The PDK used here is IHP SG13G2 with a modified .lib file: the timing, capacitance and power values were changed, while the .lef, .gds and wire RC files are unchanged. All results below are for the modified .lib, and differ from what the original PDK gives.

$ cat src/rtl/sum_divider_seq_if.sv
// Handshake bundle for sum_divider_seq: dividend input channel, result output channel and busy flag.
// The slave modport is the divider's view; the master modport is the producer/consumer side.
interface sum_divider_seq_if #(
    parameter int WIDTH = 12,
    parameter int DIV_W = 2
);
    logic             in_valid;
    logic             in_ready;
    logic [WIDTH-1:0] in_data;
    logic             out_valid;
    logic             out_ready;
    logic [WIDTH-1:0] quotient;
    logic [DIV_W-1:0] remainder;
    logic             busy;

    modport slave (
        input  in_valid,
        input  in_data,
        input  out_ready,
        output in_ready,
        output out_valid,
        output quotient,
        output remainder,
        output busy
    );

    modport master (
        output in_valid,
        output in_data,
        output out_ready,
        input  in_ready,
        input  out_valid,
        input  quotient,
        input  remainder,
        input  busy
    );
endinterface

$ cat src/rtl/sum_divider_seq.sv
// Sequential restoring divider by a constant: one quotient bit per clock, valid/ready on both sides.
// Optional round-to-nearest of the quotient when SUM_DIVIDER_ROUND_EN is defined.
module sum_divider_seq #(
    parameter int WIDTH   = 12,
    parameter int DIVISOR = 3,
    parameter int DIV_W   = 2
) (
    input  logic              clk,
    input  logic              rst_n,
    sum_divider_seq_if.slave  dbus
);

    localparam int                CNT_W     = (WIDTH > 1) ? $clog2(WIDTH) : 1;
    localparam logic [DIV_W:0]    DIVISOR_C = (DIV_W + 1)'(DIVISOR);
    localparam logic [CNT_W-1:0]  CNT_LOAD  = CNT_W'(WIDTH - 1);

    generate
        if ((WIDTH < 2) || (DIVISOR < 2) || (DIVISOR > (2 ** DIV_W) - 1)) begin : g_bad_params
            $error("sum_divider_seq: illegal WIDTH/DIVISOR/DIV_W combination");
        end
    endgenerate

    typedef enum logic [1:0] {
        IDLE = 2'd0,
        CALC = 2'd1,
        DONE = 2'd2
    } state_t;

    state_t            state_q;
    logic [CNT_W-1:0]  cnt_q;
    logic [WIDTH-1:0]  dvd_q;
    logic [DIV_W:0]    prem_q;
    logic [WIDTH-1:0]  quo_acc_q;
    logic [WIDTH-1:0]  quotient_q;
    logic [DIV_W-1:0]  remainder_q;
    logic              out_valid_q;
    logic              in_ready_q;
    logic              busy_q;

    logic [DIV_W:0]    prem_shift_s;
    logic              step_ge_s;
    logic [DIV_W:0]    prem_d;
    logic [WIDTH-1:0]  dvd_d;
    logic [WIDTH-1:0]  quo_acc_d;
    logic [WIDTH-1:0]  quo_final_d;
`ifdef SUM_DIVIDER_ROUND_EN
    logic [DIV_W+1:0]  rem_x2_s;
`endif

    // One restoring-division step; the partial remainder is always < DIVISOR so the shift never loses a bit.
    always_comb begin
        prem_shift_s = (prem_q << 1'b1) | {{DIV_W{1'b0}}, dvd_q[WIDTH-1]};
        step_ge_s    = (prem_shift_s >= DIVISOR_C);
        if (step_ge_s) begin
            prem_d = prem_shift_s - DIVISOR_C;
        end else begin
            prem_d = prem_shift_s;
        end
        dvd_d     = dvd_q << 1'b1;
        quo_acc_d = (quo_acc_q << 1'b1) | {{(WIDTH-1){1'b0}}, step_ge_s};
    end

`ifdef SUM_DIVIDER_ROUND_EN
    // Round to nearest on the last step, saturating so the quotient cannot wrap.
    always_comb begin
        rem_x2_s = {prem_d, 1'b0};
        if ((rem_x2_s >= {1'b0, DIVISOR_C}) && (quo_acc_d != {WIDTH{1'b1}})) begin
            quo_final_d = quo_acc_d + WIDTH'(1);
        end else begin
            quo_final_d = quo_acc_d;
        end
    end
`else
    // Truncating division: the final quotient is the accumulated bits as-is.
    always_comb begin
        quo_final_d = quo_acc_d;
    end
`endif

    // Control FSM, datapath registers and registered handshake outputs.
    always_ff @(posedge clk) begin
        if (!rst_n) begin
            state_q     <= IDLE;
            cnt_q       <= {CNT_W{1'b0}};
            dvd_q       <= {WIDTH{1'b0}};
            prem_q      <= {(DIV_W+1){1'b0}};
            quo_acc_q   <= {WIDTH{1'b0}};
            quotient_q  <= {WIDTH{1'b0}};
            remainder_q <= {DIV_W{1'b0}};
            out_valid_q <= 1'b0;
            in_ready_q  <= 1'b1;
            busy_q      <= 1'b0;
        end else begin
            case (state_q)
                IDLE: begin
                    if (dbus.in_valid) begin
                        dvd_q      <= dbus.in_data;
                        prem_q     <= {(DIV_W+1){1'b0}};
                        quo_acc_q  <= {WIDTH{1'b0}};
                        cnt_q      <= CNT_LOAD;
                        in_ready_q <= 1'b0;
                        busy_q     <= 1'b1;
                        state_q    <= CALC;
                    end else begin
                        in_ready_q <= 1'b1;
                        busy_q     <= 1'b0;
                    end
                end
                CALC: begin
                    prem_q    <= prem_d;
                    dvd_q     <= dvd_d;
                    quo_acc_q <= quo_acc_d;
                    if (cnt_q == {CNT_W{1'b0}}) begin
                        quotient_q  <= quo_final_d;
                        remainder_q <= prem_d[DIV_W-1:0];
                        out_valid_q <= 1'b1;
                        state_q     <= DONE;
                    end else begin
                        cnt_q <= cnt_q - CNT_W'(1);
                    end
                end
                DONE: begin
                    if (dbus.out_ready) begin
                        out_valid_q <= 1'b0;
                        in_ready_q  <= 1'b1;
                        busy_q      <= 1'b0;
                        state_q     <= IDLE;
                    end else begin
                        out_valid_q <= 1'b1;
                    end
                end
                default: begin
                    // Unreachable encoding: fall back to a clean idle without a result.
                    out_valid_q <= 1'b0;
                    in_ready_q  <= 1'b1;
                    busy_q      <= 1'b0;
                    state_q     <= IDLE;
                end
            endcase
        end
    end

    assign dbus.in_ready  = in_ready_q;
    assign dbus.out_valid = out_valid_q;
    assign dbus.quotient  = quotient_q;
    assign dbus.remainder = remainder_q;
    assign dbus.busy      = busy_q;

endmodule
$ cat src/flat_wrapper.sv
// flat-port wrapper written by rule: the top's interface ports become plain ports
module sum_divider_seq_flat 
#(
    parameter int WIDTH   = 12,
    parameter int DIVISOR = 3,
    parameter int DIV_W   = 2
)
  (clk, rst_n, dbus_in_valid, dbus_in_data, dbus_out_ready, dbus_in_ready, dbus_out_valid, dbus_quotient, dbus_remainder, dbus_busy);
  sum_divider_seq_if #(.WIDTH(WIDTH), .DIV_W(DIV_W)) dbus_i ();
  input  logic clk;
  input  logic rst_n;
  input wire logic [$bits(dbus_i.in_valid)-1:0] dbus_in_valid;
  input wire logic [$bits(dbus_i.in_data)-1:0] dbus_in_data;
  input wire logic [$bits(dbus_i.out_ready)-1:0] dbus_out_ready;
  output wire logic [$bits(dbus_i.in_ready)-1:0] dbus_in_ready;
  output wire logic [$bits(dbus_i.out_valid)-1:0] dbus_out_valid;
  output wire logic [$bits(dbus_i.quotient)-1:0] dbus_quotient;
  output wire logic [$bits(dbus_i.remainder)-1:0] dbus_remainder;
  output wire logic [$bits(dbus_i.busy)-1:0] dbus_busy;
  assign dbus_i.in_valid = dbus_in_valid;
  assign dbus_i.in_data = dbus_in_data;
  assign dbus_i.out_ready = dbus_out_ready;
  assign dbus_in_ready = dbus_i.in_ready;
  assign dbus_out_valid = dbus_i.out_valid;
  assign dbus_quotient = dbus_i.quotient;
  assign dbus_remainder = dbus_i.remainder;
  assign dbus_busy = dbus_i.busy;
  sum_divider_seq #(.WIDTH(WIDTH), .DIVISOR(DIVISOR), .DIV_W(DIV_W)) u_core (.clk(clk), .rst_n(rst_n), .dbus(dbus_i));
endmodule
$ cat config.mk
export PLATFORM = ihp-sg13g2
export DESIGN_NAME = sum_divider_seq_flat
export DESIGN_NICKNAME = d
export VERILOG_FILES = /design/src/rtl/sum_divider_seq_if.sv /design/src/rtl/sum_divider_seq.sv /design/src/flat_wrapper.sv
export SDC_FILE = /design/constraint.sdc
export NUM_CORES = 1
export LEC_CHECK = 0
export ABC_AREA = 1
export BUFFER_PORTS_ARGS = -buffer_cell sg13g2_buf_2
export CAP_MARGIN = 20
export CORE_UTILIZATION = 56
export DETAILED_ROUTE_END_ITERATION = 16
export LIB_FILES = /design/modified/sg13g2_stdcell_typ_1p20V_25C.lib
export PLACE_DENSITY = 0.87
export SYNTH_ARGS = -nofsm -noshare
export SYNTH_HDL_FRONTEND = slang
export SYNTH_SLANG_ARGS = --single-unit
export TNS_END_PERCENT = 1
$ cat constraint.sdc
create_clock -name clk -period 1.45 [get_ports clk]
set_clock_uncertainty 0.1 [all_clocks]
set_input_delay 0.29 -clock clk [delete_from_list [all_inputs] [get_ports clk]]
set_output_delay 0.29 -clock clk [all_outputs]
set_load 0.05 [all_outputs]
$ cat ihp-sg13g2_excerpts/config.mk
# From ihp-sg13g2/config.mk (excerpt)
# The design's config.mk overrides what is set with ?=.
export DONT_USE_CELLS += \
sg13g2_lgcp_1 \
sg13g2_sighold \
sg13g2_slgcp_1 \
sg13g2_dfrbp_2
export MIN_ROUTING_LAYER    ?= Metal2
export MAX_ROUTING_LAYER    ?= Metal5
$ cat ihp-sg13g2_excerpts/tech.lef
# From ihp-sg13g2/lef/sg13g2_tech.lef (excerpt)
LAYER Metal2
  TYPE ROUTING ;
  DIRECTION VERTICAL ;
  PITCH 0.48 ;
  WIDTH 0.20 ;
END Metal2
LAYER Metal3
  TYPE ROUTING ;
  DIRECTION HORIZONTAL ;
  PITCH 0.42 ;
  WIDTH 0.20 ;
END Metal3
LAYER Metal4
  TYPE ROUTING ;
  DIRECTION VERTICAL ;
  PITCH 0.48 ;
  WIDTH 0.20 ;
END Metal4
LAYER Metal5
  TYPE ROUTING ;
  DIRECTION HORIZONTAL ;
  PITCH 0.42 ;
  WIDTH 0.20 ;
END Metal5
# From ihp-sg13g2/lef/sg13g2_stdcell.lef (excerpt)
SITE CoreSite
  CLASS CORE ;
  SIZE 0.48 BY 3.78 ;
END CoreSite
$ cat ihp-sg13g2_excerpts/setRC.tcl
# From ihp-sg13g2/setRC.tcl (excerpt)
# kohm/um and pF/um, for estimates until the routed wires are extracted.
set_layer_rc -layer Metal2 -resistance 2.53519E-03 -capacitance 1.69121E-04
set_layer_rc -layer Metal3 -resistance 1.54329E-03 -capacitance 1.82832E-04
set_layer_rc -layer Metal4 -resistance 6.31424E-04 -capacitance 1.66454E-04
set_layer_rc -layer Metal5 -resistance 6.84051E-04 -capacitance 8.57431E-05
set_wire_rc -signal -resistance 2.07259E-03 -capacitance 1.73072E-04
set_wire_rc -clock -resistance 2.48603E-03 -capacitance 1.44812E-04
$ cat ihp-sg13g2_excerpts/modified/cells.lib
/* Modified .lib (not the original IHP SG13G2 values) */
/* An excerpt, not the whole library; the values are the modified ones that the flow read. It holds,
   for a selection of cell families, the type with the most instances after synthesis of the first
   run. It also covers part of the worst setup path after layout of the first run. Delay tables are
   given for some arcs of that path, cut to the rows and columns near its slews and loads. The other
   tables are samples, cut to their first index points. Everything else is left out. */
/* /design/modified/sg13g2_stdcell_typ_1p20V_25C.lib (modified) */
library (sg13g2_stdcell_typ_1p20V_25C) {
  delay_model : table_lookup;
  capacitive_load_unit (1,pf);
  leakage_power_unit : "1pW";
  time_unit : "1ns";
  voltage_unit : "1V";
  nom_voltage : 1.2;
  power_lut_template (POWER_7x7ds1) {
    variable_1 : input_transition_time;
    variable_2 : total_output_net_capacitance;
  }
  lu_table_template (TIMING_DELAY_7x7ds1) {
    variable_1 : input_net_transition;
    variable_2 : total_output_net_capacitance;
  }
  power_lut_template (passive_POWER_7x1ds1) {
    variable_1 : input_transition_time;
  }
  cell (sg13g2_a21oi_1) {
    area : 9.072;
    cell_leakage_power : 212.927;
    pin (Y) {
      direction : "output";
      function : "!((A1*A2)+B1)";
      timing () {
        related_pin : "A1";
        timing_sense : negative_unate;
        timing_type : combinational;
        cell_rise (TIMING_DELAY_7x7ds1) {
          index_1 ("0.0186, 0.0966");
          index_2 ("0.001, 0.0234, 0.039");
          values ( \
            "0.0713035, 0.271629, 0.408479", \
            "0.110425, 0.320966, 0.458461" \
          );
        }
      }
      internal_power () {
        related_pin : "B1";
        rise_power (POWER_7x7ds1) {
          index_1 ("0.0186, 0.0966, 0.174");
          index_2 ("0.001, 0.0234, 0.039");
          values ( \
            "0.00209454, 0.00251245, 0.00247389", \
            "0.00203902, 0.00228001, 0.00232487", \
            "0.00218285, 0.00220851, 0.00226409" \
          );
        }
      }
    }
    pin (A1) {
      direction : "input";
      capacitance : 0.00316462;
    }
    pin (A2) {
      direction : "input";
      capacitance : 0.00320196;
    }
    pin (B1) {
      direction : "input";
      capacitance : 0.0030222;
    }
  }
  cell (sg13g2_and2_1) {
    area : 9.072;
    cell_leakage_power : 183.021;
    pin (X) {
      direction : "output";
      function : "(A*B)";
      timing () {
        related_pin : "A";
        timing_sense : positive_unate;
        timing_type : combinational;
        cell_rise (TIMING_DELAY_7x7ds1) {
          index_1 ("0.0186, 0.0966");
          index_2 ("0.001, 0.0234, 0.039");
          values ( \
            "0.0822089, 0.167502, 0.221693", \
            "0.122124, 0.208624, 0.262721" \
          );
        }
      }
    }
    pin (A) {
      direction : "input";
      capacitance : 0.00244086;
    }
    pin (B) {
      direction : "input";
      capacitance : 0.00243468;
    }
  }
  cell (sg13g2_buf_1) {
    area : 7.2576;
    cell_leakage_power : 98.1821;
    pin (X) {
      direction : "output";
      function : "A";
      timing () {
        related_pin : "A";
        timing_sense : positive_unate;
        timing_type : combinational;
        cell_fall (TIMING_DELAY_7x7ds1) {
          index_1 ("0.0186, 0.0966, 0.174, 0.3294");
          index_2 ("0.001, 0.0234");
          values ( \
            "0.0505904, 0.103575", \
            "0.082062, 0.136451", \
            "0.101204, 0.156925", \
            "0.127416, 0.186805" \
          );
        }
      }
    }
    pin (A) {
      direction : "input";
      capacitance : 0.00215022;
    }
  }
  cell (sg13g2_dfrbpq_1) {
    area : 48.9888;
    cell_leakage_power : 816.826;
    pin (Q) {
      direction : "output";
      function : "IQ";
    }
    pin (CLK) {
      direction : "input";
      capacitance : 0.00238192;
      internal_power () {
        rise_power (passive_POWER_7x1ds1) {
          index_1 ("0.0186, 0.0966, 0.174");
          values ( \
            "0.0121515, 0.0117266, 0.0117556" \
          );
        }
      }
    }
    pin (D) {
      direction : "input";
      capacitance : 0.00122087;
    }
    pin (RESET_B) {
      direction : "input";
      capacitance : 0.00437453;
    }
    ff (IQ,IQN) {
      clear : "RESET_B'";
      clocked_on : "CLK";
      next_state : "D";
    }
  }
  cell (sg13g2_dfrbpq_2) {
    area : 50.8032;
    pin (Q) {
      direction : "output";
      function : "IQ";
      timing () {
        related_pin : "CLK";
        timing_sense : non_unate;
        timing_type : rising_edge;
        cell_fall (TIMING_DELAY_7x7ds1) {
          index_1 ("0.0186, 0.0966, 0.174");
          index_2 ("0.001, 0.0468");
          values ( \
            "0.240186, 0.330003", \
            "0.294297, 0.384011", \
            "0.330751, 0.420457" \
          );
        }
      }
    }
    pin (CLK) {
      direction : "input";
      capacitance : 0.00238999;
    }
    pin (D) {
      direction : "input";
      capacitance : 0.00122402;
    }
    pin (RESET_B) {
      direction : "input";
      capacitance : 0.00441242;
    }
    ff (IQ,IQN) {
      clear : "RESET_B'";
      clocked_on : "CLK";
      next_state : "D";
    }
  }
  cell (sg13g2_inv_1) {
    area : 5.4432;
    cell_leakage_power : 117.816;
    pin (Y) {
      direction : "output";
      function : "!(A)";
      timing () {
        related_pin : "A";
        timing_sense : negative_unate;
        timing_type : combinational;
        cell_rise (TIMING_DELAY_7x7ds1) {
          index_1 ("0.0186, 0.0966, 0.174");
          index_2 ("0.001, 0.0234");
          values ( \
            "0.0240607, 0.0993294", \
            "0.0466051, 0.149033", \
            "0.0578674, 0.188405" \
          );
        }
      }
    }
    pin (A) {
      direction : "input";
      capacitance : 0.00326889;
    }
  }
  cell (sg13g2_nand2_1) {
    area : 7.2576;
    cell_leakage_power : 142.18;
    pin (Y) {
      direction : "output";
      function : "!(A*B)";
    }
    pin (A) {
      direction : "input";
      capacitance : 0.00230874;
    }
    pin (B) {
      direction : "input";
      capacitance : 0.0023825;
    }
  }
  cell (sg13g2_nand2_2) {
    area : 10.8864;
    pin (Y) {
      direction : "output";
      function : "!(A*B)";
      timing () {
        related_pin : "A";
        timing_sense : negative_unate;
        timing_type : combinational;
        cell_fall (TIMING_DELAY_7x7ds1) {
          index_1 ("0.0186, 0.0966, 0.174");
          index_2 ("0.001, 0.0468");
          values ( \
            "0.0374746, 0.173457", \
            "0.0656967, 0.229345", \
            "0.0816202, 0.277888" \
          );
        }
      }
    }
    pin (A) {
      direction : "input";
      capacitance : 0.0044733;
    }
    pin (B) {
      direction : "input";
      capacitance : 0.0045705;
    }
  }
  cell (sg13g2_nor2_1) {
    area : 7.2576;
    cell_leakage_power : 97.0205;
    pin (Y) {
      direction : "output";
      function : "!(A+B)";
    }
    pin (A) {
      direction : "input";
      capacitance : 0.00270621;
    }
    pin (B) {
      direction : "input";
      capacitance : 0.00259796;
    }
  }
  cell (sg13g2_nor2_2) {
    area : 10.8864;
    pin (Y) {
      direction : "output";
      function : "!(A+B)";
      timing () {
        related_pin : "A";
        timing_sense : negative_unate;
        timing_type : combinational;
        cell_rise (TIMING_DELAY_7x7ds1) {
          index_1 ("0.0186, 0.0966");
          index_2 ("0.001, 0.0234");
          values ( \
            "0.0476675, 0.128506", \
            "0.075901, 0.165647" \
          );
        }
      }
      timing () {
        related_pin : "B";
        timing_sense : negative_unate;
        timing_type : combinational;
        cell_fall (TIMING_DELAY_7x7ds1) {
          index_1 ("0.0186, 0.0966");
          index_2 ("0.001, 0.0234");
          values ( \
            "0.0239061, 0.0576086", \
            "0.0467463, 0.10533" \
          );
        }
      }
    }
    pin (A) {
      direction : "input";
      capacitance : 0.00516495;
    }
    pin (B) {
      direction : "input";
      capacitance : 0.00498784;
    }
  }
  cell (sg13g2_nor2b_2) {
    area : 12.7008;
    pin (Y) {
      direction : "output";
      function : "!(A+!B_N)";
      timing () {
        related_pin : "A";
        timing_sense : negative_unate;
        timing_type : combinational;
        cell_rise (TIMING_DELAY_7x7ds1) {
          index_1 ("0.0186, 0.0966");
          index_2 ("0.001, 0.0468");
          values ( \
            "0.0371735, 0.201971", \
            "0.0620794, 0.244714" \
          );
        }
      }
    }
    pin (A) {
      direction : "input";
      capacitance : 0.00504777;
    }
    pin (B_N) {
      direction : "input";
      capacitance : 0.00238562;
    }
  }
  cell (sg13g2_o21ai_1) {
    area : 9.072;
    cell_leakage_power : 135.505;
    pin (Y) {
      direction : "output";
      function : "!((A1+A2)*B1)";
      timing () {
        related_pin : "A2";
        timing_sense : negative_unate;
        timing_type : combinational;
        cell_rise (TIMING_DELAY_7x7ds1) {
          index_1 ("0.0186, 0.0966, 0.174");
          index_2 ("0.001, 0.0234");
          values ( \
            "0.0526354, 0.194728", \
            "0.0791077, 0.226793", \
            "0.0976878, 0.258116" \
          );
        }
      }
      internal_power () {
        related_pin : "B1";
        rise_power (POWER_7x7ds1) {
          index_1 ("0.0186, 0.0966");
          index_2 ("0.001, 0.0234");
          values ( \
            "0.00155353, 0.00202463", \
            "0.00141284, 0.00180812" \
          );
        }
      }
    }
    pin (A1) {
      direction : "input";
      capacitance : 0.00343898;
    }
    pin (A2) {
      direction : "input";
      capacitance : 0.00340741;
    }
    pin (B1) {
      direction : "input";
      capacitance : 0.00327382;
    }
  }
  cell (sg13g2_tiehi) {
    area : 7.2576;
    cell_leakage_power : 98.7124;
    pin (L_HI) {
      direction : "output";
      function : "1";
    }
  }
}
The following results are with the modified .lib, not the original.
### After elaboration in Yosys (flattened, before gate mapping)

Index checks and enable logic that the tools add are counted.

| word-level totals | value |
|---|---|
| flip-flop bits (word level) | 48 |
| bits of input ports | 16 |
| word-level logic and storage cells | 55 |

| operators by class | value |
|---|---|
| add/subtract/negate cells | 2 |
| magnitude comparators | 1 |
| equal/unequal tests | 6 |
| mux-type cells | 23 |
| bitwise gates (word level) | 4 |
| reductions and logical operators | 9 |

Operators by type and width:

| cell | number |
|---|---|
| case mux 12 bit (2 select lines) | 1 |
| case mux 11 bit (2 select lines) | 1 |
| two-way mux 12 bit | 1 |
| OR 12 x 1 -> 12 bit | 1 |
| two-way mux 11 bit | 1 |
| two-way mux 2 bit | 5 |
| case mux 1 bit (3 select lines) | 3 |
| two-way mux 4 bit | 2 |
| case mux 4 bit (2 select lines) | 1 |
| AND reduction 2 bit | 4 |
| two-way mux 1 bit | 6 |
| inequality test 2 bit (second input constant) | 3 |
| case mux 2 bit (3 select lines) | 1 |
| AND reduction 3 bit | 2 |
| zero test 4 bit | 1 |
| case mux 2 bit (2 select lines) | 1 |
| subtractor 4 x 1 -> 4 bit (second input constant) | 1 |
| >= comparator 3 x 2 -> 1 bit (second input constant) | 1 |
| OR 3 x 1 -> 3 bit | 1 |
| == test 2 x 1 -> 1 bit (second input constant) | 1 |
| == test 2 bit (second input constant) | 1 |
| zero test 2 bit | 1 |
| inequality test 2 x 1 -> 1 bit (second input constant) | 1 |
| NOT 1 bit | 2 |
| other kinds (2) | 2 |

### Logic depth before layout (Yosys ltp)

Gate-level depths: netlist of the first run.

| logic depth | value |
|---|---|
| depth after elaboration | 4 |
| mapped depth | 8 |

### Worst setup path after synthesis of the first run

OpenSTA, ideal clock, no wires.

| timing path | value |
|---|---|
| path type | register -> register |
| start | register u_core.cnt_q[0] |
| end | register u_core.quotient_q[2], in the netlist u_core.dbus.quotient[2] |
| arrival time | 0.977 ns |
| path slack | 0.198 ns |
| cell stages (with the launch flop) | 9 |
| cells stage by stage | dfrbpq_1 > nor2_2 > nand2_2 > nor2b_2 > nand2_2 > inv_4 > buf_8 > nor2_2 > nor2_2 |

| on the way | value |
|---|---|
| cells in the longest elaborated chain, start to end | 2 |

Ends and longest elaborated chain:

| item | line | source |
|---|---|---|
| start, declared | sum_divider_seq.sv:30 | `logic [CNT_W-1:0] cnt_q;` |
| start signal, assigned | sum_divider_seq.sv:84 | `cnt_q <= {CNT_W{1'b0}};` |
| start signal, assigned | sum_divider_seq.sv:119 | `cnt_q <= cnt_q - CNT_W'(1);` |
| zero test 4 bit | sum_divider_seq.sv:113 | `if (cnt_q == {CNT_W{1'b0}}) begin` |
| AND reduction 2 bit (no line) | n/a |  |
| end signal, assigned | sum_divider_seq.sv:88 | `quotient_q <= {WIDTH{1'b0}};` |
| end signal, assigned | sum_divider_seq.sv:114 | `quotient_q <= quo_final_d;` |
| end, declared | sum_divider_seq.sv:34 | `logic [WIDTH-1:0] quotient_q;` |

No other way between the ends.
A chain may end at the register's enable or synchronous reset.

### Worst setup path after layout of the first run

| timing path | value |
|---|---|
| start | register u_core.cnt_q[0] |
| end | register u_core.quotient_q[9], in the netlist u_core.dbus.quotient[9] |

Same word-level chain as after synthesis.

### Use of the excerpt's cells after synthesis of the first run

Cells by type:

| cell | number | area of all instances (um2) |
|---|---|---|
| dfrbpq_1 | 48 | 2,351.5 |
| o21ai_1 | 34 | 308.4 |
| nor2_1 | 30 | 217.7 |
| a21oi_1 | 27 | 244.9 |
| nor2_2 | 22 | 239.5 |
| inv_1 | 14 | 76.2 |
| buf_1 | 8 | 58.1 |
| nand2_1 | 6 | 43.5 |
| nand2_2 | 2 | 21.8 |
| nor2b_2 | 1 | 12.7 |
| and2_1 | 1 | 9.1 |
| tiehi | 1 | 7.3 |
| other types (10) | 42 | 435.0 |
| all cells | 236 | 4,025.7 |

### Worst setup path after layout of the first run, arc by arc

Extracted parasitics: loads include the wires, and delays are computed at the effective capacitance, not at the whole load.

| launch | value |
|---|---|
| path type | register -> register |
| clock arrival at the launching flip-flop | 0.2148 ns |

Arc by arc:

| cell | arc | edges | wire delay to the input (ns) | input slew (ns) | fanout | output load (pF) | arc delay (ns) | output arrival (ns) |
|---|---|---|---|---|---|---|---|---|
| dfrbpq_2 | CLK -> Q | rise -> fall | 0.0000 | 0.0403 | 4 | 0.0172 | 0.2870 | 0.5018 |
| nor2_2 | A -> Y | fall -> rise | 0.0002 | 0.0564 | 3 | 0.0131 | 0.1072 | 0.6091 |
| nand2_2 | A -> Y | rise -> fall | 0.0001 | 0.0928 | 3 | 0.0122 | 0.1039 | 0.7131 |
| nor2b_2 | A -> Y | fall -> rise | 0.0001 | 0.0784 | 3 | 0.0152 | 0.1117 | 0.8249 |
| nand2_2 | A -> Y | rise -> fall | 0.0002 | 0.1039 | 4 | 0.0261 | 0.1583 | 0.9834 |
| buf_1 | A -> X | fall -> fall | 0.0004 | 0.1336 | 2 | 0.0071 | 0.1061 | 1.0898 |
| buf_1 | A -> X | fall -> fall | 0.0000 | 0.0329 | 3 | 0.0115 | 0.0813 | 1.1712 |
| o21ai_1 | A2 -> Y | fall -> rise | 0.0000 | 0.0426 | 1 | 0.0072 | 0.1005 | 1.2718 |
| nor2_2 | B -> Y | rise -> fall | 0.0001 | 0.0958 | 1 | 0.0030 | 0.0519 | 1.3237 |

| at the end point | value |
|---|---|
| arrival time | 1.3237 ns |
| required time | 1.4007 ns |
| path slack | 0.0770 ns |

The following results are with the modified .lib, not the original.
==> results of run 1 <==
[tightest hold or removal path: cells and delay by family]
family / cells / cell delay [ns]
buffers and inverters: 1 / 0.08
AOI/OAI and AO/OA: 1 / 0.04
and+or+nand+nor: 1 / 0.04
[power by group through the flow]
stage / Combinational [mW] / Clock, mW / Sequential, mW
after floorplan: 0.205 / 0 / 2.25
after global placement: 0.356 / 0 / 2.18
after detailed placement: 0.364 / 0 / 2.18
after CTS: 0.366 / 0.411 / 2.16
after global routing: 0.413 / 0.464 / 2.17
final: 0.367 / 0.394 / 2.16
[synth_stat cells, drive strengths merged]
cell	instances	area share [%]
nand2	8	1.6
a21oi	28	6.4
buf	14	3.3
o21ai	34	7.7
nand3	3	0.68
nor3	2	0.45
inv	15	2.2
nor2	52	11
nand3b	1	0.32
tiehi	1	0.18
and2	1	0.23
nor2b	16	3.7
dfrbpq	48	58
a22oi	13	3.5
[routing by layer]
layer	vias to the layer above	track usage [%]	part of all wire [%]
Metal3	32	9.17	42
Metal5	-	0	0
Metal4	0	0	2.2
Metal2	772	16.8	56
Metal1	980	-	-
[per-stage QoR]
step	setup WS [ns]	cell area, sq um
3_3_place_gp	0.127	4700
6_report	0.0770	4850
3_5_place_dp	0.0581	4700
5_1_grt	-0.0217	4850
4_1_cts	0.0382	4830
2_1_floorplan	0.198	4370
[cell families (layout without fill, tap and decap cells)]
family          count (synthesis)  count (layout)  share of synthesized area [%]
simple gates                   83              83                           18.3
compound gates                 75              75                           17.6
flops                          48              48                           58.4
buf+inv                        29              81                           5.45
other cells                     1              48                          0.180
[state kept, by name, summed over array words and instances, names as in the netlist]
signal	flops
u_core.cnt_q	4
u_core.dbus.busy	1
u_core.dbus.in_ready	1
u_core.dbus.out_valid	1
u_core.dbus.quotient	12
u_core.dbus.remainder	2
u_core.dvd_q	12
u_core.prem_q	2
u_core.quo_acc_q	11
u_core.state_q	2
[area by class of cell]
type	count	area, sq um
repair buffers	57	484
inverters	15	87.1
fillers	359	2170
tie cells	48	348
multi-input cells	158	1450
clock buffers	9	131
flip-flops and latches	48	2350
[path summary, 6_finish.rpt]
check,startpoint,end,slack [ns],cells past startpoint
setup / recovery,u_core.cnt_q[0],u_core.dbus.quotient[9],0.08,8
hold / removal,rst_n,u_core.cnt_q[3],0.18,3
setup reg to reg,u_core.cnt_q[0],u_core.dbus.quotient[9],0.08,8
hold reg to reg,u_core.dbus.quotient[1],u_core.dbus.quotient[1],0.33,2
[timing repair]
action	in CTS	in global routing
endpoints found under the setup margin	0	19
gates resized for setup	0	4
setup buffers	0	1
==> qor.yml, run 1 <==
drt:
  wl_metal3_microns: 2510
  wl_metal2_microns: 3360
  vias: 1784
  drtIter0Drc: 75
  drt_first_pass_iters: 4
  ant_nets: 0
  wl_per_cell_microns: 17.9
  wirelength_microns: 6000
  drc: 0
  avgViaCountPerCell: 5.33
  wl_metal4_microns: 131
floorplanning:
  die_area_sq_mm: 0.0143
  design.core.area_sq_mm: 0.00703
  nWellTaps: 0
  start_util_pct: 57.3
  io_pins: 33
  row_count: 22
  die_width_microns: 120
  die_y_microns: 120
timing:
  max_freq_ghz: 0.728
  slew_headroom_pct: 91.1
  hold_viol_final: 0
  drv_fanout: 0
  setup_violations: 0
  final.setup.tns_ns: 0
  min_period_ns: 1.37
  holdWs_ns: 0.183
  post-route-period-util_pct: 94.7
  tightest_slew_ns: 0.224
  rsz0062_at_grt: "yes"
  slew_viol_final: 0
synth:
  yosys_warnings: 1
  synthCells: 236
  yosysSeqAreaShare_pct: 58.4
  syn_area_sq_mm: 0.00403
  synth.distinct_cells: 22
  synth-seq-cells: 48
  synth.avg_cell_area_sq_um: 17.1
power:
  p_per_area_mw_per_mm2: 602
  switching_share_pct: 18.9
  power_mw: 2.92
  pwr-share-seq_pct: 74.0
  p_int_mw: 2.37
  p_switching_uw: 551
  power.leakage_nw: 245
  vdd_drop_max_v: 0.00718
  combPwrFrac_pct: 12.6
  clkPwrFrac_pct: 13.5
global_routing:
  grt_usage_pct: 6.27
  grt_pass1_vias: 1762
  overflow: 0
  grt_pass1_wl_microns: 9960
  grt_max_degree: 9
  antenna_found_initial: 0
clocking:
  root_buffer: "buf_4"
  cts_buffers: 9
  holdBufCountCts: 0
  clkSinkCount: 48
  clock_latency_ns: 0.22
  clock_path_buffers: 2
  cts_tree: "done"
  h-tree-depth: 3
  cts.clk_slew.worst_paths_ns: 0.04
layout:
  final_core_util_pct: 69.1
  syn_to_final_growth_pct: 20.5
  final_common_cell: "tiehi"
  final_nets: 353
  final_cell_mix: "tiehi (48), dfrbpq_1 (47), buf_2 (35)"
  layout-drive-gt1-share_pct: 21.8
  num_antenna_cells: 0
  final_cells: 335
flow_run:
  maxCapViolations: 0
critical_path:
  crit_chain: "nor2_2 -> nand2_2 -> nor2b_2 -> nand2_2 -> buf_1 -> buf_1 -> o21ai_1 -> nor2_2"
  start_kind: "flip-flop"
  cp_slowest_cell: "dfrbpq_2"
  path_class: "reg2reg"
  worstPathMaxFanout: 4
  slowest_delay_ns: 0.29
  crit_family: "simple AND/OR/NAND/NOR gates"
  end_kind: "flip-flop"
  path_buf_inv: 2
  arrival_ns: 1.32
  crit_required_ns: 1.40
placed_design:
  io_buffers: 32
  hpwl_microns: 4630
  gp_congestion: 0.474
  dp_cells: 325
worst_hold_path:
  hp-class: "in2reg"
outcome:
  status: "completed"
Note: power is estimated with default switching activity, not from simulation.
==> run 2: changes to the inputs <==
--- a/config.mk
+++ b/config.mk
@@ -5,7 +5,6 @@
 export SDC_FILE = /design/constraint.sdc
 export NUM_CORES = 1
 export LEC_CHECK = 0
-export ABC_AREA = 1
 export BUFFER_PORTS_ARGS = -buffer_cell sg13g2_buf_2
 export CAP_MARGIN = 20
 export CORE_UTILIZATION = 56
The following results are with the modified .lib, not the original.
==> qor.yml, run 2 <==
outcome:
  status: "completed"
drt:
  vias: 1809  # +1.4%
  drt_first_pass_iters: 4  # unchanged
  wl_metal3_microns: 2630  # +4.8%
  wl_metal4_microns: 235  # +79%
  ant_nets: 0  # unchanged
  drtIter0Drc: 122  # +63%
  wirelength_microns: 6710  # +12%
  avgViaCountPerCell: 5.53  # +3.9%
  wl_metal2_microns: 3850  # +14%
  wl_per_cell_microns: 20.5  # +15%
  drc: 0  # unchanged
clocking:
  cts_resized: 0  # unchanged
  h-tree-depth: 3  # unchanged
  clock_latency_ns: 0.22  # about the same
  clock_path_buffers: 2  # unchanged
  root_buffer: "buf_4"
  clkSinkCount: 48  # unchanged
  cts_tree: "done"
  cts_setup_buffers: 0  # unchanged
  cts_buffers: 9  # unchanged
  cts.clk_slew.worst_paths_ns: 0.04  # about the same
  holdBufCountCts: 0  # unchanged
layout:
  design_area_sq_mm: 0.00493  # +1.6%
  syn_to_final_growth_pct: 22.2
  final_common_cell: "tiehi"
  layout-drive-gt1-share_pct: 17.7  # -4.1 points
  final_cell_mix: "tiehi (48), dfrbpq_1 (47), buf_2 (39)"
  final_core_util_pct: 70.2  # +1.1 points
  final_nets: 345  # -2.3%
  num_antenna_cells: 0  # unchanged
floorplanning:
  design.core.area_sq_mm: 0.00703  # unchanged
  die_y_microns: 120  # about the same
  die_area_sq_mm: 0.0144  # +0.16%
  die_width_microns: 120  # about the same
  io_pins: 33  # unchanged
  nWellTaps: 0  # unchanged
  start_util_pct: 57.4  # +0.13 points
  row_count: 22  # unchanged
global_routing:
  grt_pass1_vias: 1796  # +1.9%
  antenna_found_initial: 0  # unchanged
  grt_pass1_wl_microns: 10600  # +6.2%
  overflow: 0  # unchanged
  grt_usage_pct: 6.72  # +0.45 points
  grt_max_degree: 9  # unchanged
synth:
  synth.avg_cell_area_sq_um: 17.8  # +4.2%
  yosys_warnings: 1  # unchanged
  yosysSeqAreaShare_pct: 58.3  # -0.13 points
  synth_area_leaders: "dfrbpq_1 (58%), nand2b_1 (6.7%), a21oi_1 (6.5%)"
  synth_compound_area_share_pct: 13.5  # -4.1 points
  syn_area_sq_mm: 0.00404  # +0.23%
  synth_comb_area_leader: "simple AND/OR/NAND/NOR gates"
  synthTopCellsByCount: "dfrbpq_1 (48), nand2b_1 (30), a21oi_1 (29), nand2_1 (29), nor2_1 (20)"
  synth_most_common_cell: "dfrbpq_1"
  yosys.area.top_type: "dfrbpq_1"
  synth_simple_gate_area_share_pct: 19.1  # +0.72 points
  synth_top_flop_cell: "dfrbpq_1"
  synthCells: 227  # -3.8%
  synth.area.mux_share_pct: 4.95  # +4.9 points
  synth-seq-cells: 48  # unchanged
  synth_xor_area_share_pct: 0  # unchanged
  yosysTopAreaCellShare_pct: 58.3  # -0.13 points
  synth.distinct_cells: 23  # +4.5%
timing:
  fin_ws_ns: 0.0233  # -0.0537 ns
  slew_headroom_pct: 90.3  # -0.75 points
  min_period_ns: 1.43  # +0.0537 ns
  slew_viol_final: 0  # unchanged
  post-route-period-util_pct: 98.4  # +3.7 points
  rsz0062_at_grt: "yes"
  max_freq_ghz: 0.701  # -3.8%
  setup_violations: 0  # unchanged
  drv_fanout: 0  # unchanged
  tightest_slew_ns: 0.243  # +0.0188 ns
  hold_viol_final: 0  # unchanged
power:
  p_int_mw: 2.33  # -1.8%
  p_switching_uw: 465  # -16%
  power_mw: 2.79  # -4.4%
  pwr-share-seq_pct: 74.6  # +0.6 points
  switching_share_pct: 16.7  # -2.2 points
  vdd_drop_max_v: 0.00594  # -17%
  clkPwrFrac_pct: 14.3  # +0.8 points
  power.leakage_nw: 247  # +0.55%
  p_per_area_mw_per_mm2: 566  # -5.9%
  combPwrFrac_pct: 11.1  # -1.5 points
placed_design:
  gp_congestion: 0.456  # -3.8%
  place_ws_ns: 0.0583  # +0.000129 ns
  io_buffers: 32  # unchanged
  hpwl_microns: 5230  # +13%
  post_dp_cell_area_sq_mm: 0.00478  # +1.6%
critical_path:
  crit_family: "simple AND/OR/NAND/NOR gates"
  path_class: "reg2reg"
  end_kind: "flip-flop"
  arrival_ns: 1.29  # -0.03 ns
  worstPathMaxFanout: 7  # +3
  crit_required_ns: 1.31  # -0.09 ns
  cp_slowest_cell: "a221oi_1"
  path_buf_inv: 1  # -1
  slowest_delay_ns: 0.29  # about the same
  start_kind: "flip-flop"
  cp_common_cell: "nand2b_1"
  crit_chain: "buf_1 -> nand2b_1 -> nand2b_1 -> a221oi_1"
worst_hold_path:
  hp-class: "in2reg"
flow_run:
  maxCapViolations: 0  # unchanged
==> run 2: cell families after synthesis <==
family,count (synthesis)
and+or+nand+nor,92
DFF,48
muxes,11
buffers and inverters,19
other,1
AOI/OAI and AO/OA,56
==> run 2: per-stage QoR <==
stage	hold slack, ns	setup TNS, ns	cells
global route	0.146	-0.0542	327
global placement	0.317	0	318
floorplan	0.267	0	274
finish	0.158	0	327
CTS	0.149	0	327
detailed placement	0.332	0	318
==> run 2: layer usage <==
| layer | up-vias | part of all wire (%) | GRT usage, % |
|---|---|---|---|
| Metal3 | 49 | 39 | 9.54 |
| Metal4 | 0 | 3.5 | 0 |
| Metal5 | - | 0 | 0 |
| Metal1 | 965 | - | - |
| Metal2 | 795 | 57 | 18.4 |
==> run 2: final cells by class <==
cell class	count	area, sq um
Sequential cell	48	2350
Fill cell	338	2090
Tie cell	48	348
Timing Repair Buffer	58	541
Inverter	5	29.0
Clock buffer	9	131
Multi-Input combinational cell	159	1530
==> run 2: power groups by stage <==
| stage | clock network [mW] | logic (mW) | registers, mW |
|---|---|---|---|
| after detailed placement | 0 | 0.298 | 2.11 |
| after floorplan | 0 | 0.197 | 2.12 |
| final | 0.400 | 0.310 | 2.08 |
| after global placement | 0 | 0.291 | 2.10 |
| after global routing | 0.458 | 0.342 | 2.09 |
| after CTS | 0.415 | 0.301 | 2.08 |
==> run 2: path summary, 6_finish.rpt <==
kind              slack [ns]  cells past startpoint                     from                       to
hold / removal          0.16                      2                    rst_n     u_core.dbus.in_ready
setup / recovery        0.02                      4        u_core.state_q[0]          u_core.cnt_q[1]
hold reg to reg         0.34                      2  u_core.dbus.quotient[3]  u_core.dbus.quotient[3]
setup reg to reg        0.02                      4        u_core.state_q[0]          u_core.cnt_q[1]
==> run 2: worst reg2reg max path: cells and delay by family (launching register included) <==
kind	cells	stage delay, ns
flops	1	0.26
buf+inv	1	0.12
compound gates	1	0.29
simple gates	2	0.40
==> run 3: changes to the inputs <==
--- a/config.mk
+++ b/config.mk
@@ -7,10 +7,10 @@
 export LEC_CHECK = 0
 export BUFFER_PORTS_ARGS = -buffer_cell sg13g2_buf_2
 export CAP_MARGIN = 20
-export CORE_UTILIZATION = 56
+export CORE_UTILIZATION = 61
 export DETAILED_ROUTE_END_ITERATION = 16
 export LIB_FILES = /design/modified/sg13g2_stdcell_typ_1p20V_25C.lib
-export PLACE_DENSITY = 0.87
+export PLACE_DENSITY = 0.93
 export SYNTH_ARGS = -nofsm -noshare
 export SYNTH_HDL_FRONTEND = slang
 export SYNTH_SLANG_ARGS = --single-unit
==> constraint.sdc (replaced) <==
create_clock -name clk -period 1.8 [get_ports clk]
set_clock_uncertainty 0.1 [all_clocks]
set_input_delay 0.36 -clock clk [delete_from_list [all_inputs] [get_ports clk]]
set_output_delay 0.36 -clock clk [all_outputs]
set_load 0.05 [all_outputs]
The following results are with the modified .lib, not the original.
==> qor.yml, run 3 (same netlist as run 2, synthesis figures left out) <==
drt:
  wl_metal3_microns: 2600  # -1.1%
  avgViaCountPerCell: 5.66  # +2.3%
  wl_metal4_microns: 346  # +47%
  ant_nets: 0  # unchanged
  wl_per_cell_microns: 21.6  # +5.0%
  wl_metal2_microns: 4060  # +5.4%
  vias: 1839  # +1.7%
  drc: 0  # unchanged
  drtIter0Drc: 124  # +1.6%
  wirelength_microns: 7000  # +4.3%
  drt_first_pass_iters: 4  # unchanged
critical_path:
  start_kind: "flip-flop"
  end_kind: "flip-flop"
  arrival_ns: 1.55  # +0.26 ns
  r2r_cells: 6  # +2
  path_class: "reg2reg"
  worstPathMaxFanout: 8  # +1
  crit_required_ns: 1.71  # +0.40 ns
global_routing:
  antenna_found_initial: 0  # unchanged
  grt_pass1_vias: 1771  # -1.4%
  overflow: 0  # unchanged
  grt_usage_pct: 7.40  # +0.69 points
  grt_max_degree: 9  # unchanged
  grt_pass1_wl_microns: 11200  # +5.5%
timing:
  min_period_ns: 1.64  # +0.215 ns
  tightest_slew_ns: 0.315  # +0.0722 ns
  setup_violations: 0  # unchanged
  final.setup.tns_ns: 0  # unchanged
  fin_ws_ns: 0.158  # +0.135 ns
  holdWs_ns: 0.228  # +0.0702 ns
  drv_fanout: 0  # unchanged
  post-route-period-util_pct: 91.2  # -7.2 points
  slew_viol_final: 0  # unchanged
  hold_viol_final: 0  # unchanged
  slew_headroom_pct: 87.4  # -2.9 points
  max_freq_ghz: 0.609  # -13%
  rsz0062_at_grt: "no"
clocking:
  clkSinkCount: 48  # unchanged
  cts_resized: 0  # unchanged
  clock_latency_ns: 0.22  # about the same
  h-tree-depth: 3  # unchanged
  cts_buffers: 9  # unchanged
  cts.clk_slew.worst_paths_ns: 0.04  # about the same
  cts_setup_buffers: 0  # unchanged
  root_buffer: "buf_4"
  cts_tree: "done"
  clock_path_buffers: 2  # unchanged
  holdBufCountCts: 0  # unchanged
flow_run:
  maxCapViolations: 0  # unchanged
floorplanning:
  nWellTaps: 0  # unchanged
  row_count: 21  # -4.5%
  io_pins: 33  # unchanged
  die_y_microns: 116  # -3.0%
  die_width_microns: 116  # -3.0%
  die_area_sq_mm: 0.0135  # -5.8%
  start_util_pct: 63.0  # +5.6 points
  design.core.area_sq_mm: 0.00640  # -8.9%
layout:
  final_cell_mix: "dfrbpq_1 (48), tiehi (48), buf_2 (35)"
  layout-drive-gt1-share_pct: 14.2  # -3.6 points
  final_core_util_pct: 75.7  # +5.5 points
  num_antenna_cells: 0  # unchanged
  syn_to_final_growth_pct: 20.0
  final_nets: 343  # -0.58%
placed_design:
  hpwl_microns: 5400  # +3.3%
  io_buffers: 32  # unchanged
  gp_congestion: 0.461  # +0.96%
  place_ws_ns: 0.207  # +0.149 ns
power:
  p_per_area_mw_per_mm2: 462  # -18%
  power.leakage_nw: 198  # -20%
  vdd_drop_max_v: 0.00287  # -52%
outcome:
  status: "completed"
worst_hold_path:
  holdPathStages: 2  # unchanged
  hp-class: "in2reg"
-- run 3: metrics by stage --
step / instances / power [mW] / instance area, sq um
3_3_place_gp: 316 / 1.92 / 4710
2_1_floorplan: 274 / 1.87 / 4380
4_1_cts: 325 / 2.24 / 4840
3_5_place_dp: 316 / 1.93 / 4710
6_report: 325 / 2.24 / 4840
5_1_grt: 325 / 2.31 / 4840
-- run 3: worst paths after layout --
| kind | startpoint | endpoint | slack, ns |
|---|---|---|---|
| min | rst_n | u_core.dbus.in_ready | 0.23 |
| min reg2reg | u_core.cnt_q[2] | u_core.cnt_q[2] | 0.34 |
| max reg2reg | u_core.state_q[0] | u_core.dvd_q[5] | 0.16 |
| max | u_core.state_q[0] | u_core.dvd_q[5] | 0.16 |
-- run 3: final cells by class --
class	count	area, sq um
sequential	48	2350
fill	275	1560
multi-input combinational	159	1520
timing repair buffer	56	470
tie	48	348
clock buffer	9	131
inverter	5	27.2
-- run 3: critical path: stages, from the launching register on --
cell and delay, ns:
dfrbpq_1 0.37, nand2b_1 0.16, buf_1 0.14, buf_1 0.19, mux2_1 0.24, nand2b_1 0.10, a21oi_1 0.14
-- run 3: layer usage --
layer   track usage (%)  up-vias  part of all wire, %
Metal5                0        -                    0
Metal2             22.3      826                   58
Metal3             9.13       53                   37
Metal1                -      960                    -
Metal4                0        0                  4.9
-- run 3: power breakdown --
part           switching, mW  total (mW)  internal [mW]
registers             0.0279        1.68           1.66
clock network          0.200       0.319          0.119
logic                  0.146       0.234         0.0877
